==> src/rtl/seq_multiplier.sv <==
// Sequential radix-2 shift-add multiplier with optional accumulate.
// Modes: MUL (low word), UMULL, SMULL (sign-magnitude with final
// negate), reserved mode 11 behaves as UMULL. Fixed latency: an accepted
// start runs WIDTH CALC cycles, one FIX cycle, then a one-cycle DONE.
module seq_multiplier #(
  parameter int WIDTH = 32
) (
  input  logic             clk,
  input  logic             reset,
  input  logic             start,
  input  logic [1:0]       mode,
  input  logic             accumulate,
  input  logic [WIDTH-1:0] srca,
  input  logic [WIDTH-1:0] srcb,
  input  logic [WIDTH-1:0] acc_lo,
  input  logic [WIDTH-1:0] acc_hi,
  output logic             busy,
  output logic             done,
  output logic [WIDTH-1:0] result_lo,
  output logic [WIDTH-1:0] result_hi,
  output logic [1:0]       flags
);

  localparam int CW = (WIDTH > 1) ? $clog2(WIDTH) : 1;
  localparam int PW = 2 * WIDTH;

  localparam logic [1:0] IDLE = 2'd0;
  localparam logic [1:0] CALC = 2'd1;
  localparam logic [1:0] FIX  = 2'd2;
  localparam logic [1:0] DONE = 2'd3;

  // Operation attributes latched at accept time; the running op never
  // looks at the live inputs again.
  typedef struct packed {
    logic          long_op;  // write both words (UMULL/SMULL/reserved)
    logic          neg;      // signed mode and operand signs differ
    logic          accum;    // add accumulator in FIX
    logic [PW-1:0] acc;      // {acc_hi, acc_lo}
  } op_t;

  logic [1:0]       state;
  op_t              op_q;
  logic [PW-1:0]    mcand;
  logic [PW-1:0]    prod;
  logic [WIDTH-1:0] mplier;
  logic [CW-1:0]    cnt;

  logic             accept;
  logic             last_iter;
  logic             is_signed;
  logic             is_long;
  logic             a_neg;
  logic             b_neg;
  logic [WIDTH-1:0] a_mag;
  logic [WIDTH-1:0] b_mag;

  logic [PW-1:0]    fixed_prod;
  logic [PW-1:0]    addend;
  logic [PW-1:0]    final_v;
  logic [WIDTH-1:0] res_lo;
  logic [WIDTH-1:0] res_hi;
  logic             res_n;
  logic             res_z;

  // Start is honoured only when no operation is in flight.
  assign accept    = start && ((state == IDLE) || (state == DONE));
  assign last_iter = (cnt == CW'(WIDTH - 1));

  assign busy = (state == CALC) || (state == FIX);
  assign done = (state == DONE);

  // Operand conditioning: signed mode multiplies magnitudes. The most
  // negative value negates to itself, which read as unsigned is exactly
  // its magnitude 2^(WIDTH-1), so no special case is needed.
  always_comb begin
    is_signed = (mode == 2'b10);
    is_long   = (mode != 2'b00);
    a_neg     = is_signed && srca[WIDTH-1];
    b_neg     = is_signed && srcb[WIDTH-1];
    a_mag     = a_neg ? (~srca + 1'b1) : srca;
    b_mag     = b_neg ? (~srcb + 1'b1) : srcb;
  end

  // FIX-stage result: restore the sign, then add the accumulator.
  // MUL only adds acc_lo and only the low word is architecturally visible.
  always_comb begin
    fixed_prod = op_q.neg ? (~prod + 1'b1) : prod;
    addend     = '0;
    if (op_q.accum) begin
      if (op_q.long_op) addend = op_q.acc;
      else              addend = {{WIDTH{1'b0}}, op_q.acc[WIDTH-1:0]};
    end
    final_v = fixed_prod + addend;
    res_lo  = final_v[WIDTH-1:0];
    res_hi  = op_q.long_op ? final_v[PW-1:WIDTH] : '0;
    res_n   = op_q.long_op ? res_hi[WIDTH-1] : res_lo[WIDTH-1];
    res_z   = op_q.long_op ? (final_v == '0) : (res_lo == '0);
  end

  // Control FSM: IDLE/DONE -> CALC on accept, CALC for WIDTH cycles,
  // one FIX cycle, one DONE cycle.
  always_ff @(posedge clk) begin
    if (reset) begin
      state <= IDLE;
    end else begin
      case (state)
        IDLE:    state <= accept ? CALC : IDLE;
        CALC:    state <= last_iter ? FIX : CALC;
        FIX:     state <= DONE;
        DONE:    state <= accept ? CALC : IDLE;
        default: state <= IDLE;
      endcase
    end
  end

  // Datapath: load on accept, one multiplier bit per CALC cycle.
  always_ff @(posedge clk) begin
    if (reset) begin
      op_q   <= '0;
      mcand  <= '0;
      prod   <= '0;
      mplier <= '0;
      cnt    <= '0;
    end else if (accept) begin
      op_q.long_op <= is_long;
      op_q.neg     <= a_neg ^ b_neg;
      op_q.accum   <= accumulate;
      op_q.acc     <= {acc_hi, acc_lo};
      mcand        <= {{WIDTH{1'b0}}, a_mag};
      mplier       <= b_mag;
      prod         <= '0;
      cnt          <= '0;
    end else if (state == CALC) begin
      if (mplier[0]) prod <= prod + mcand;
      mcand  <= mcand << 1;
      mplier <= mplier >> 1;
      cnt    <= cnt + 1'b1;
    end
  end

  // Architectural results change only when FIX hands over to DONE.
  always_ff @(posedge clk) begin
    if (reset) begin
      result_lo <= '0;
      result_hi <= '0;
      flags     <= '0;
    end else if (state == FIX) begin
      result_lo <= res_lo;
      result_hi <= res_hi;
      flags     <= {res_n, res_z};
    end
  end

endmodule

==> config.mk <==
export PLATFORM = ihp-sg13g2
export DESIGN_NAME = seq_multiplier
export DESIGN_NICKNAME = d
export VERILOG_FILES = /design/src/rtl/seq_multiplier.sv
export SDC_FILE = /design/constraint.sdc
export NUM_CORES = 1
export LEC_CHECK = 0
export ABC_AREA = 1
export ABC_CLOCK_PERIOD_IN_PS = 8500
export BUFFER_PORTS_ARGS = -buffer_cell sg13g2_buf_2
export CORE_ASPECT_RATIO = 1.25
export CORE_MARGIN = 17
export CORE_UTILIZATION = 45
export DETAILED_ROUTE_END_ITERATION = 6
export SLEW_MARGIN = 30
export SYNTH_ARGS = -nofsm -noshare
export SYNTH_HDL_FRONTEND = slang
export SYNTH_SLANG_ARGS = --single-unit
==> constraint.sdc <==
create_clock -name clk -period 8.5 [get_ports clk]
set_input_delay 1.275 -clock clk [delete_from_list [all_inputs] [get_ports clk]]
set_output_delay 1.275 -clock clk [all_outputs]
set_load 0.02 [all_outputs]
==> results.md, run 1 <==
- Worst flop-to-flop path endpoint: flags[0]
- Clk root buf: buf_16
- Largest net degree at the start of global routing: 9
- Share of Yosys cell area claimed by the top area cell type: between 30 and 40%
- Internal power: between 0.002 and 0.003 W
- Proportion of synthesized chip area in sequential cells: a little under two fifths
- Worst-case clock buffer depth: 3
- Num ports: between 200 and 250
- Pwr dens: about 82 nW/µm²
- Period utilisation layout: between 60% and 70%
- Final Core Density: between 50% and 60%
- Startpoint Class: flop
- Post-synthesis register bit count: 300
- Initial standard-cell utilization of the core: between 40% and 50%
- Area growth, synth to finish: 15.6%
- Width of the die: a little under 300 µm
- Number of failing hold endpoints at the final stage: 0
- Maximum ir drop on the vdd rail: approximately 3700 µV
- Worst Hold Path EP: op_q[1]
- Overall routing resource usage: 9.68%
- Transition time of the tightest slew-check pin: approximately 0.36 ns
- Cell occurring most often along the worst timing path: nor2_2
- Antenna violations before repair: 0
- Commonest cells in the synthesized netlist: nand2_1 (672), a21oi_1 (384), inv_1 (342)
- Clock slew seen by the registers of the worst setup and hold paths: about 0.030 ns
- Flip-flop cell with the highest count after synthesis: dfrbpq_1
- 1st-pass router iterations: 7
- Hold_buf cts: 0
- Post-synthesis cell type with the largest combined area: dfrbpq_1
- Final setup viols: 0
- Number of buffers inserted by post-CTS setup repair: 0
- Total gr overflow: 0
- Register-to-register setup slack: roughly 3.2 ns
- Hold path cells: 2
- Fraction of final layout cells with drive strength greater than 1: ~8.9%
- Per-instance average area after synthesis: approximately 12 µm²
- Combinational group share of total power: a little over a tenth
- Post-Route Skew: about 0.013 ns
- Detail Placement HPWL: 67.4 mm
- Number of slew-limit violations in the final report: 0
- Fill cell count: between 5000 and 6000
- Worst reg-to-reg path cell count: 54
- Maximum clock rate: 190 MHz
- Worst-case headroom to the max-slew limit: a little under nine tenths
- Height of the die: 363 µm
- Placer Congestion: 0.535
- H-tree Lvls: 3
- Number of buffer cells added on primary ports: approximately 200
- Worst endpoint required time: ~8.7 ns
- Type of the tightest min-delay check: flop to flop
- Netlist area before placement: 38900 µm²
- Mean number of vias per cell: 5.53
- Final layout net count: approximately 3800
- Synth warn: 1
- Vias in the first global route: around 20000
- Inserted Diodes: 0
- Number of nets with antenna violations after routing: 0
- RR Startpoint: prod[0]
- Crit Path Max Fanout: 6
- Most frequently used cell type in the post-synthesis netlist: nand2_1
- Remaining DRCs: 0
- Clock tree from TritonCTS: done
- Final routed wire length divided by cell count: 22.0 µm
- Sequential cell fraction of total power: around 54%
- Leakage component of the power: roughly 2700 nW
- TNS Setup: 0 ns
- CP Capture Type: flop
- Area contributors post-synth: dfrbpq_1 (38%), nand2_1 (13%), a21oi_1 (8.9%)
- Part of the total power dissipated in the clock network: 34.7%
- FP Rows: between 80 and 90
- Synthesized instance count: roughly 3100
- Crit-path max cell delay: 0.23 ns
- Cell with the largest stage delay on the worst path: dfrbpq_1
- Total vias in the final route: ~20000
- Clock period minus final worst setup slack: 5.28 ns
- Number of DRC markers after the initial detailed-route iteration: around 980
- Routed wire length: slightly above 80 mm
- Placeable core region: 85400 µm²
- Status: finished, final reports clean
- Switching share of power: about a fifth
- Insertion delay to the later sink of the worst-skew pair: between 0.2 and 0.3 ns
- Hold path startpoint: op_q[1]
- First-pass GRT wire length: about 130 mm
- Number of clock sinks: 300
- Max-fanout violation count: 0
- Num tapcells: 0
- Max Cap Viol: 0
- Library cells used by synthesis: 34
- Die Area: about 110000 µm²
- CTS resizes: 0
- Clock buffer count from CTS: 47
- RSZ-0062 raised after global routing: false
- Switch Pwr: 0.000727 W
- Crit Path Class: flop to flop
- Data arrival time of the critical path: 5.43 ns
==> per-layer routing <==
| metal | vias to the layer above | share of wire [%] | global-route usage (%) | wire length (µm) |
|---|---|---|---|---|
| Metal2 | 8898 | 52 | 23.9 | 42400 |
| Metal1 | 11000 | - | - | - |
| Metal4 | 0 | 2.8 | 0.0593 | 2230 |
| Metal5 | - | 0 | 0 | 0 |
| Metal3 | 436 | 45 | 15.6 | 36400 |
==> how the worst max path moves through the flow <==
stage | start | endpoint | cells after the start
2_1_floorplan | prod[0] | flags[0] | 56
3_3_place_gp | prod[0] | flags[0] | 54
3_5_place_dp | prod[0] | flags[0] | 54
4_1_cts | prod[0] | flags[0] | 54
5_1_grt | prod[0] | flags[0] | 50
6_report | prod[0] | flags[0] | 54
==> logic make-up (layout without fill, tap and decap cells) <==
group	after synthesis	after routing	share of synthesized area (%)
xor+xnor	218	218	8.13
simple gates	1297	1297	26.5
buf+inv	546	786	8.80
compound gates	780	780	18.8
other cells	1	300	0.0186
flops	300	300	37.8
==> flip-flops by register name, summed over array words and instances (netlist names), 5 cells and up <==
signal / count
op_q: 67
prod: 64
result_lo: 32
result_hi: 32
cnt: 5
mcand: 64
mplier: 32
==> stage by stage <==
step	power, W	cell area, µm²	cells	setup WS (ns)	hold slack (ns)
after global routing	0.00382	45000	3681	2.59	0.305
after floorplan	0.00231	41100	3441	4.06	0.266
after global placement	0.00242	42800	3631	3.42	0.282
after detailed placement	0.00243	42800	3631	3.27	0.282
final	0.00370	45000	3681	3.22	0.287
after CTS	0.00371	45000	3681	3.24	0.289
==> power by group through the flow <==
stage / Clock, W / Sequential (W) / Combinational, W
6_report: 0.00128 / 0.00201 / 0.000407
5_1_grt: 0.00135 / 0.00201 / 0.000461
4_1_cts: 0.00130 / 0.00201 / 0.000405
3_5_place_dp: 0 / 0.00202 / 0.000403
3_3_place_gp: 0 / 0.00202 / 0.000394
2_1_floorplan: 0 / 0.00201 / 0.000303
==> critical path: cells and delay by family, from the launching register on <==
family / cells / cell delay (ns)
xor gates and xnor gates: 1 / 0.08
and+or+nand+nor: 47 / 4.56
buffers and inverters: 5 / 0.24
AOI/OAI and AO/OA: 1 / 0.05
DFF: 1 / 0.23
==> cell usage in the layout, fill, tap and decap left out, types with 19 or more instances in the layout <==
master    count
nor3_1       38
dfrbpq_1    300
nor2_1      255
buf_16       49
and2_1       19
nor2_2       26
tiehi       300
inv_1       342
buf_2       201
nand3_1      83
a21oi_1     384
nand2b_1     81
a21o_1       50
nor2b_1      46
o21ai_1     331
nand2_1     672
nand2_2      27
xor2_1       58
buf_1       184
xnor2_1     160
==> layout make-up <==
class | instances | area, µm² | area share, %
tie | 300 | 2180 | 4.84
clock inverter | 1 | 10.9 | 0.0242
sequential | 300 | 14700 | 32.7
clock buffer | 49 | 2220 | 4.94
multi-input combinational | 2295 | 20800 | 46.2
timing repair buffer | 385 | 3160 | 7.02
inverter | 351 | 1930 | 4.29
No activity file was read; power rests on OpenSTA's default activity.
==> run 2, diff against run 1 <==
ABC_CLOCK_PERIOD_IN_PS = 4400   (was 8500)
PLACE_DENSITY = 0.66   (was unset)
clock period = 4.4 ns   (was 8.5 ns; I/O delays follow)
==> run 2 against run 1 <==
  * The run now ends with negative setup slack unresolved
  * Via count up 1.9%
  * Hold slack better by 0.0023 ns
  * Clock skew down 0.0059 ns
  * Flip-flop and latch count unchanged
  * Non-clock buffer count up 380
  * Register-to-register slack worse by 3.5 ns
  * Power up 97%
  * Worst setup slack worse by 3.5 ns
  * Utilization up 3.7 points
  * Sequential share of layout area down 2.1 points
  * Combinational power up 130%
  * Die area unchanged
  * Critical path type unchanged
==> results.md, run 2 (synthesis results as in run 1) <==
- Leakage component of the power: 2500 nW (-7.9%)
- Violated checks: negative setup slack
- Crit Path Class: flop to flop
- Startpoint Class: flop
- Pwr dens: 151 nW/µm² (+84%)
- # placed instances: 3950 (+8.8%)
- Placeable core region: 85400 µm² (unchanged)
- Final Core Density: 56.4% (+3.7 points)
- Total gr overflow: 0 (unchanged)
- Worst-case headroom to the max-slew limit: 81.6% (-4.1 points)
- RSZ-0062 raised after global routing: true
- Overall routing resource usage: 9.59% (-0.089 points)
- Fraction of final layout cells with drive strength greater than 1: 10.8% (+1.9 points)
- Final routed wire length divided by cell count: 19.9 µm (-9.4%)
- Mean number of vias per cell: 5.11 (-7.7%)
- Hold_buf cts: 0 (unchanged)
- 1st-pass router iterations: 4 (-3)
- Number of nets with antenna violations after routing: 0 (unchanged)
- Clock period minus final worst setup slack: 4.72 ns (-0.560 ns)
- Status: finished with violations
- Antenna violations before repair: 0 (unchanged)
- Most frequent cells in the layout: nand2_1 (616), buf_1 (546), a21oi_1 (378)
- Number of slew-limit violations in the final report: 0 (unchanged)
- CP Capture Type: flop
- Post-Route Skew: 0.00739 ns (-0.00588 ns)
- Routed wire length: 80.9 mm (about the same)
- Max-fanout violation count: 0 (unchanged)
- Area growth, synth to finish: 23.7%
- Detail Placement HPWL: 66.4 mm (-1.5%)
- Insertion delay to the later sink of the worst-skew pair: 0.28 ns (about the same)
- Flip-flop count of the largest register, all copies and words added: 67 (unchanged)
- Initial standard-cell utilization of the core: 45.6% (unchanged)
- Clock tree from TritonCTS: done
- Number of buffer cells added on primary ports: 201 (unchanged)
- Period utilisation layout: 107% (+45 points)
- Placer Congestion: 0.530 (-0.88%)
- Regs by FF count: op_q: 67 flops, mcand: 64 flops, prod: 64 flops
- TNS Setup: -1.63 ns (-1.63 ns)
- Final layout net count: 4194 (+10%)
- Vias in the first global route: 20500 (+2.7%)
- Remaining DRCs: 0 (unchanged)
- Maximum clock rate: 212 MHz (+12%)
- Largest net degree at the start of global routing: 9 (unchanged)
- Cell occurring most often along the worst timing path: buf_1
- Number of failing hold endpoints at the final stage: 0 (unchanged)
- Max Cap Viol: 0 (unchanged)
- Cell with the largest stage delay on the worst path: nand3_1
- Height of the die: 363 µm (unchanged)
- Number of clock sinks: 300 (unchanged)
- Die Area: 108000 µm² (unchanged)
- Leading cell type in the layout, fill and taps excluded: nand2_1
- Final worst-path setup slack: -0.317 ns (-3.54 ns)
- First-pass GRT wire length: 126 mm (-0.68%)
- Clock buffer count from CTS: 47 (unchanged)
- Transition time of the tightest slew-check pin: 0.461 ns (+0.104 ns)
- H-tree Lvls: 3 (unchanged)
- Final setup viols: 12 (+12)
- Data arrival time of the critical path: 4.87 ns (-0.56 ns)
- Inserted Diodes: 0 (unchanged)
- Clk root buf: buf_16
- Worst endpoint required time: 4.55 ns (-4.10 ns)
- FP Rows: 86 (unchanged)
- Final Instance Count excl. Fillers: 4061 (+10%)
- Num tapcells: 0 (unchanged)
- Type of the tightest min-delay check: flop to flop
- Total vias in the final route: 20700 (+1.9%)
- Register with the highest flop count: op_q
- Crit Path Max Fanout: 3 (-3)
- Number of DRC markers after the initial detailed-route iteration: 767 (-21%)
- Worst-case clock buffer depth: 3 (unchanged)
- Fill cell count: 5099 (+1.8%)
- Num ports: 202 (unchanged)
- Clock slew seen by the registers of the worst setup and hold paths: 0.03 ns (about the same)
- Maximum ir drop on the vdd rail: 4340 µV (+18%)
- Crit-path max cell delay: 0.24 ns (about the same)
- Design Power: 0.00729 W (+97%)
- Width of the die: 297 µm (unchanged)
run 2: changes by cell type in the layout (fill, tap and decap cells not counted), moves of 15 or more:
cell,delta
buf_1,+362
nor2_1,-15
nand2_1,-56
buf_2,+16
nand2_2,+56
nor2_2,+15
run 2: worst max-delay path, delay by kind of cell (launching register included):
kind | cells | cell delay, ns
AND/OR/NAND/NOR | 22 | 2.53
buffers and inverters | 22 | 1.47
XOR/XNOR | 2 | 0.21
flip-flops | 1 | 0.18
AO/OA/AOI/OAI | 2 | 0.17
run 2: repair_timing:
action / 4_1_cts / 5_1_grt
gates resized for setup: 30 / 77
setup buffers: 34 / 31
setup endpoints to repair: 12 / 40
pin swaps: 18 / 33
run 2: per-stage QoR:
stage	hold WS, ns	cell area (µm²)	setup slack (ns)
detailed placement	0.287	45100	-0.331
floorplan	0.266	41100	-0.0401
CTS	0.293	47700	-0.290
global route	0.300	48200	-0.815
finish	0.290	48200	-0.317
global placement	0.281	45100	-0.257
run 2: worst paths after layout:
path	end	slack, ns	startpoint	cells after the start
worst max register to register	flags[0]	-0.32	prod[0]	48
worst max-delay path	flags[0]	-0.32	prod[0]	48
worst min register to register	op_q[3]	0.29	op_q[3]	2
worst min-delay path	op_q[3]	0.29	op_q[3]	2
run 2: routing by layer:
metal	global-route usage (%)	up-vias	wire [µm]	share of wire, %
Metal1	-	11800	-	-
Metal2	23.1	8724	42700	53
Metal3	15.9	238	36600	45
Metal4	0.0316	0	1620	2.0
Metal5	0	-	0	0
run 2: layout make-up:
type                       count  area, µm²  share of cell area [%]
clock buffer                  49       2220                    4.61
clock inverter                 1       10.9                  0.0226
inverter                     351       1940                    4.03
multi-input combinational   2295      21200                    43.9
sequential                   300      14700                    30.5
tie                          300       2180                    4.52
timing repair buffer         765       5970                    12.4
run 2: power breakdown:
group | internal, W | total [W] | switching, W
Sequential | 0.00383 | 0.00388 | 0.0000477
Combinational | 0.000378 | 0.000940 | 0.000562
Clock | 0.00162 | 0.00247 | 0.000847
==> run 3, diff against run 2 <==
CORE_MARGIN = unset   (was 17)
PLACE_DENSITY = unset   (was 0.66)
PLACE_DENSITY_LB_ADDON = 0.12   (was unset)
==> run 3 against run 2 <==
  * The flow still finishes with violations (negative setup slack)
  * Critical path depth up 5
  * Hold slack about the same
  * Global-route usage up 0.29 points
  * Clock power about the same
  * Register-to-register slack worse by 0.19 ns
  * Combinational power about the same
  * Final cell count up 0.57%
  * Via count up 3.4%
  * Wire length up 4.2%
  * Utilization up 0.40 points
  * Count of clock-buffer cells in the layout unchanged
  * Largest power group unchanged
  * Highest routed layer unchanged
==> results.md, run 3 (synthesis results as in run 1) <==
- Status: finished with violations
- Violated checks: negative setup slack
- Crit Path Max Fanout: 5 (+2)
- Leading cell type in the layout, fill and taps excluded: nand2_1
- Initial standard-cell utilization of the core: 45.6% (unchanged)
- Worst endpoint required time: 4.55 ns (about the same)
- Post-Route Skew: 0.00775 ns (+0.000364 ns)
- Insertion delay to the later sink of the worst-skew pair: 0.28 ns (about the same)
- Hold_buf cts: 0 (unchanged)
- Metal3 routed wirelength: 36.8 mm (+0.46%)
- Crit path from: prod[1]
- Pwr dens: 150 nW/µm² (-0.75%)
- Overall routing resource usage: 9.88% (+0.29 points)
- Placed cell areas: 45100 µm² (about the same)
- Clk root buf: buf_16
- Number of nets with antenna violations after routing: 0 (unchanged)
- Vias in the first global route: 21000 (+2.7%)
- RR Startpoint: prod[1]
- Number of DRC markers after the initial detailed-route iteration: 926 (+21%)
- Height of the die: 364 µm (+0.28%)
- Cell with the largest stage delay on the worst path: dfrbpq_2
- Number of clock sinks: 300 (unchanged)
- Maximum clock rate: 204 MHz (-3.9%)
- Clock tree from TritonCTS: done
- Die Area: 108000 µm² (+0.61%)
- RSZ-0062 raised after global routing: true
- Routed length on Metal4: 2.29 mm (+41%)
- Most frequent cells in the layout: nand2_1 (578), buf_1 (574), a21oi_1 (371)
- Flip-flop count of the largest register, all copies and words added: 67 (unchanged)
- TNS Setup: -3.55 ns (-1.92 ns)
- First-pass GRT wire length: 131 mm (+3.9%)
- Period utilisation layout: 112% (+4.3 points)
- Final worst-path setup slack: -0.507 ns (-0.191 ns)
- Data arrival time of the critical path: 5.06 ns (+0.19 ns)
- Register with the highest flop count: op_q
- Maximum ir drop on the vdd rail: 13000 µV (+200%)
- Num ports: 202 (unchanged)
- Cell occurring most often along the worst timing path: nor2_2
- Total vias in the final route: 21500 (+3.4%)
- Wire length the detailed router placed on Metal2: 45.3 mm (+6.1%)
- Hold path startpoint: op_q[1]
- Detail Placement HPWL: 69.3 mm (+4.3%)
- Max-fanout violation count: 0 (unchanged)
- 1st-pass router iterations: 5 (+1)
- Type of the tightest min-delay check: flop to flop
- Remaining DRCs: 0 (unchanged)
- H-tree Lvls: 3 (unchanged)
- Mean number of vias per cell: 5.25 (+2.8%)
- Crit Path Class: flop to flop
- Placer Congestion: 0.541 (+2.1%)
- Largest net degree at the start of global routing: 9 (unchanged)
- Max Cap Viol: 0 (unchanged)
- Worst-case clock buffer depth: 3 (unchanged)
- Clock buffer count from CTS: 47 (unchanged)
- Worst reg-to-reg path cell count: 53 (+10%)
- Antenna violations before repair: 0 (unchanged)
- Transition time of the tightest slew-check pin: 0.492 ns (+0.0310 ns)
- Total gr overflow: 0 (unchanged)
- Design Power: 0.00728 W (about the same)
- Clock slew seen by the registers of the worst setup and hold paths: 0.02 ns (about the same)
- Number of buffer cells added on primary ports: 201 (unchanged)
- CP Capture Type: flop
- Placeable core region: 85400 µm² (unchanged)
- Routed wire length: 84.3 mm (+4.2%)
- Width of the die: 298 µm (+0.34%)
- Number of slew-limit violations in the final report: 0 (unchanged)
- Final setup viols: 14 (+2)
- Final routed wire length divided by cell count: 20.7 µm (+3.6%)
- Clock period minus final worst setup slack: 4.91 ns (+0.191 ns)
- Hold path cells: 2 (unchanged)
- Fraction of final layout cells with drive strength greater than 1: 11.6% (+0.80 points)
- Crit-path max cell delay: 0.18 ns (-0.06 ns)
- Area growth, synth to finish: 24.6%
- Startpoint Class: flop
- Leakage component of the power: 2520 nW (+0.56%)
- Inserted Diodes: 0 (unchanged)
- Final design area excluding fillers: 48500 µm² (+0.71%)
- Worst-case headroom to the max-slew limit: 80.4% (-1.2 points)
- Regs by FF count: op_q: 67 flops, mcand: 64 flops, prod: 64 flops
- Number of failing hold endpoints at the final stage: 0 (unchanged)
- FP Rows: 86 (unchanged)
- Final layout net count: 4217 (+0.55%)
- Num tapcells: 0 (unchanged)
## run 3: changes by cell type in the layout (fill, tap and decap cells not counted), moves of 7 or more
| cell | previous run | this run |
|---|---|---|
| nand2_1 | 616 | 578 |
| nand2_2 | 83 | 121 |
| buf_1 | 546 | 574 |
| a21oi_1 | 378 | 371 |
| a21oi_2 | 8 | 15 |
| buf_2 | 217 | 210 |
## run 3: power breakdown
| part | switching, W | internal, W |
|---|---|---|
| Clock | 0.000843 | 0.00162 |
| Sequential | 0.0000478 | 0.00383 |
| Combinational | 0.000564 | 0.000377 |
| Total | 0.00145 | 0.00583 |
## run 3: area by class of cell
class                      count  area (µm²)
fill                        4939       36800
multi-input combinational   2295       21300
sequential                   300       14700
timing repair buffer         788        6160
clock buffer                  49        2220
tie                          300        2180
inverter                     351        1940
clock inverter                 1        10.9
## run 3: final timing paths
check             end  slack [ns]
max          flags[0]       -0.51
max reg2reg  flags[0]       -0.51
min reg2reg   op_q[1]        0.29
min           op_q[1]        0.29
## run 3: stage by stage
step / cells / setup WS, ns / hold WS, ns / util (%)
floorplan: 3441 / -0.0401 / 0.266 / -
global placement: 3956 / -0.323 / 0.281 / 52.9
detailed placement: 3956 / -0.387 / 0.282 / 52.9
CTS: 4031 / -0.377 / 0.290 / 55.8
global route: 4084 / -0.942 / 0.312 / 56.8
finish: 4084 / -0.507 / 0.290 / 56.8
## run 3: routing by layer
metal,vias up,share of wire [%],GRT usage (%)
Metal1,11800,-,-
Metal2,9197,54,24.3
Metal3,426,44,15.9
Metal4,0,2.7,0.0786
Metal5,-,0,0
## run 3: worst max-delay path: cells and delay by family (launching register included)
kind,cells,cell delay (ns)
AO/OA/AOI/OAI,2,0.13
XOR/XNOR,1,0.13
AND/OR/NAND/NOR,44,4.04
buffers and inverters,6,0.29
flip-flops,1,0.18
## run 3: what timing repair did
action                                  CTS  global route
resized for setup                        27           122
pin swaps                                21            81
endpoints found under the setup margin   17            43
hold endpoints to repair                  0             0
setup buffers                            25            55
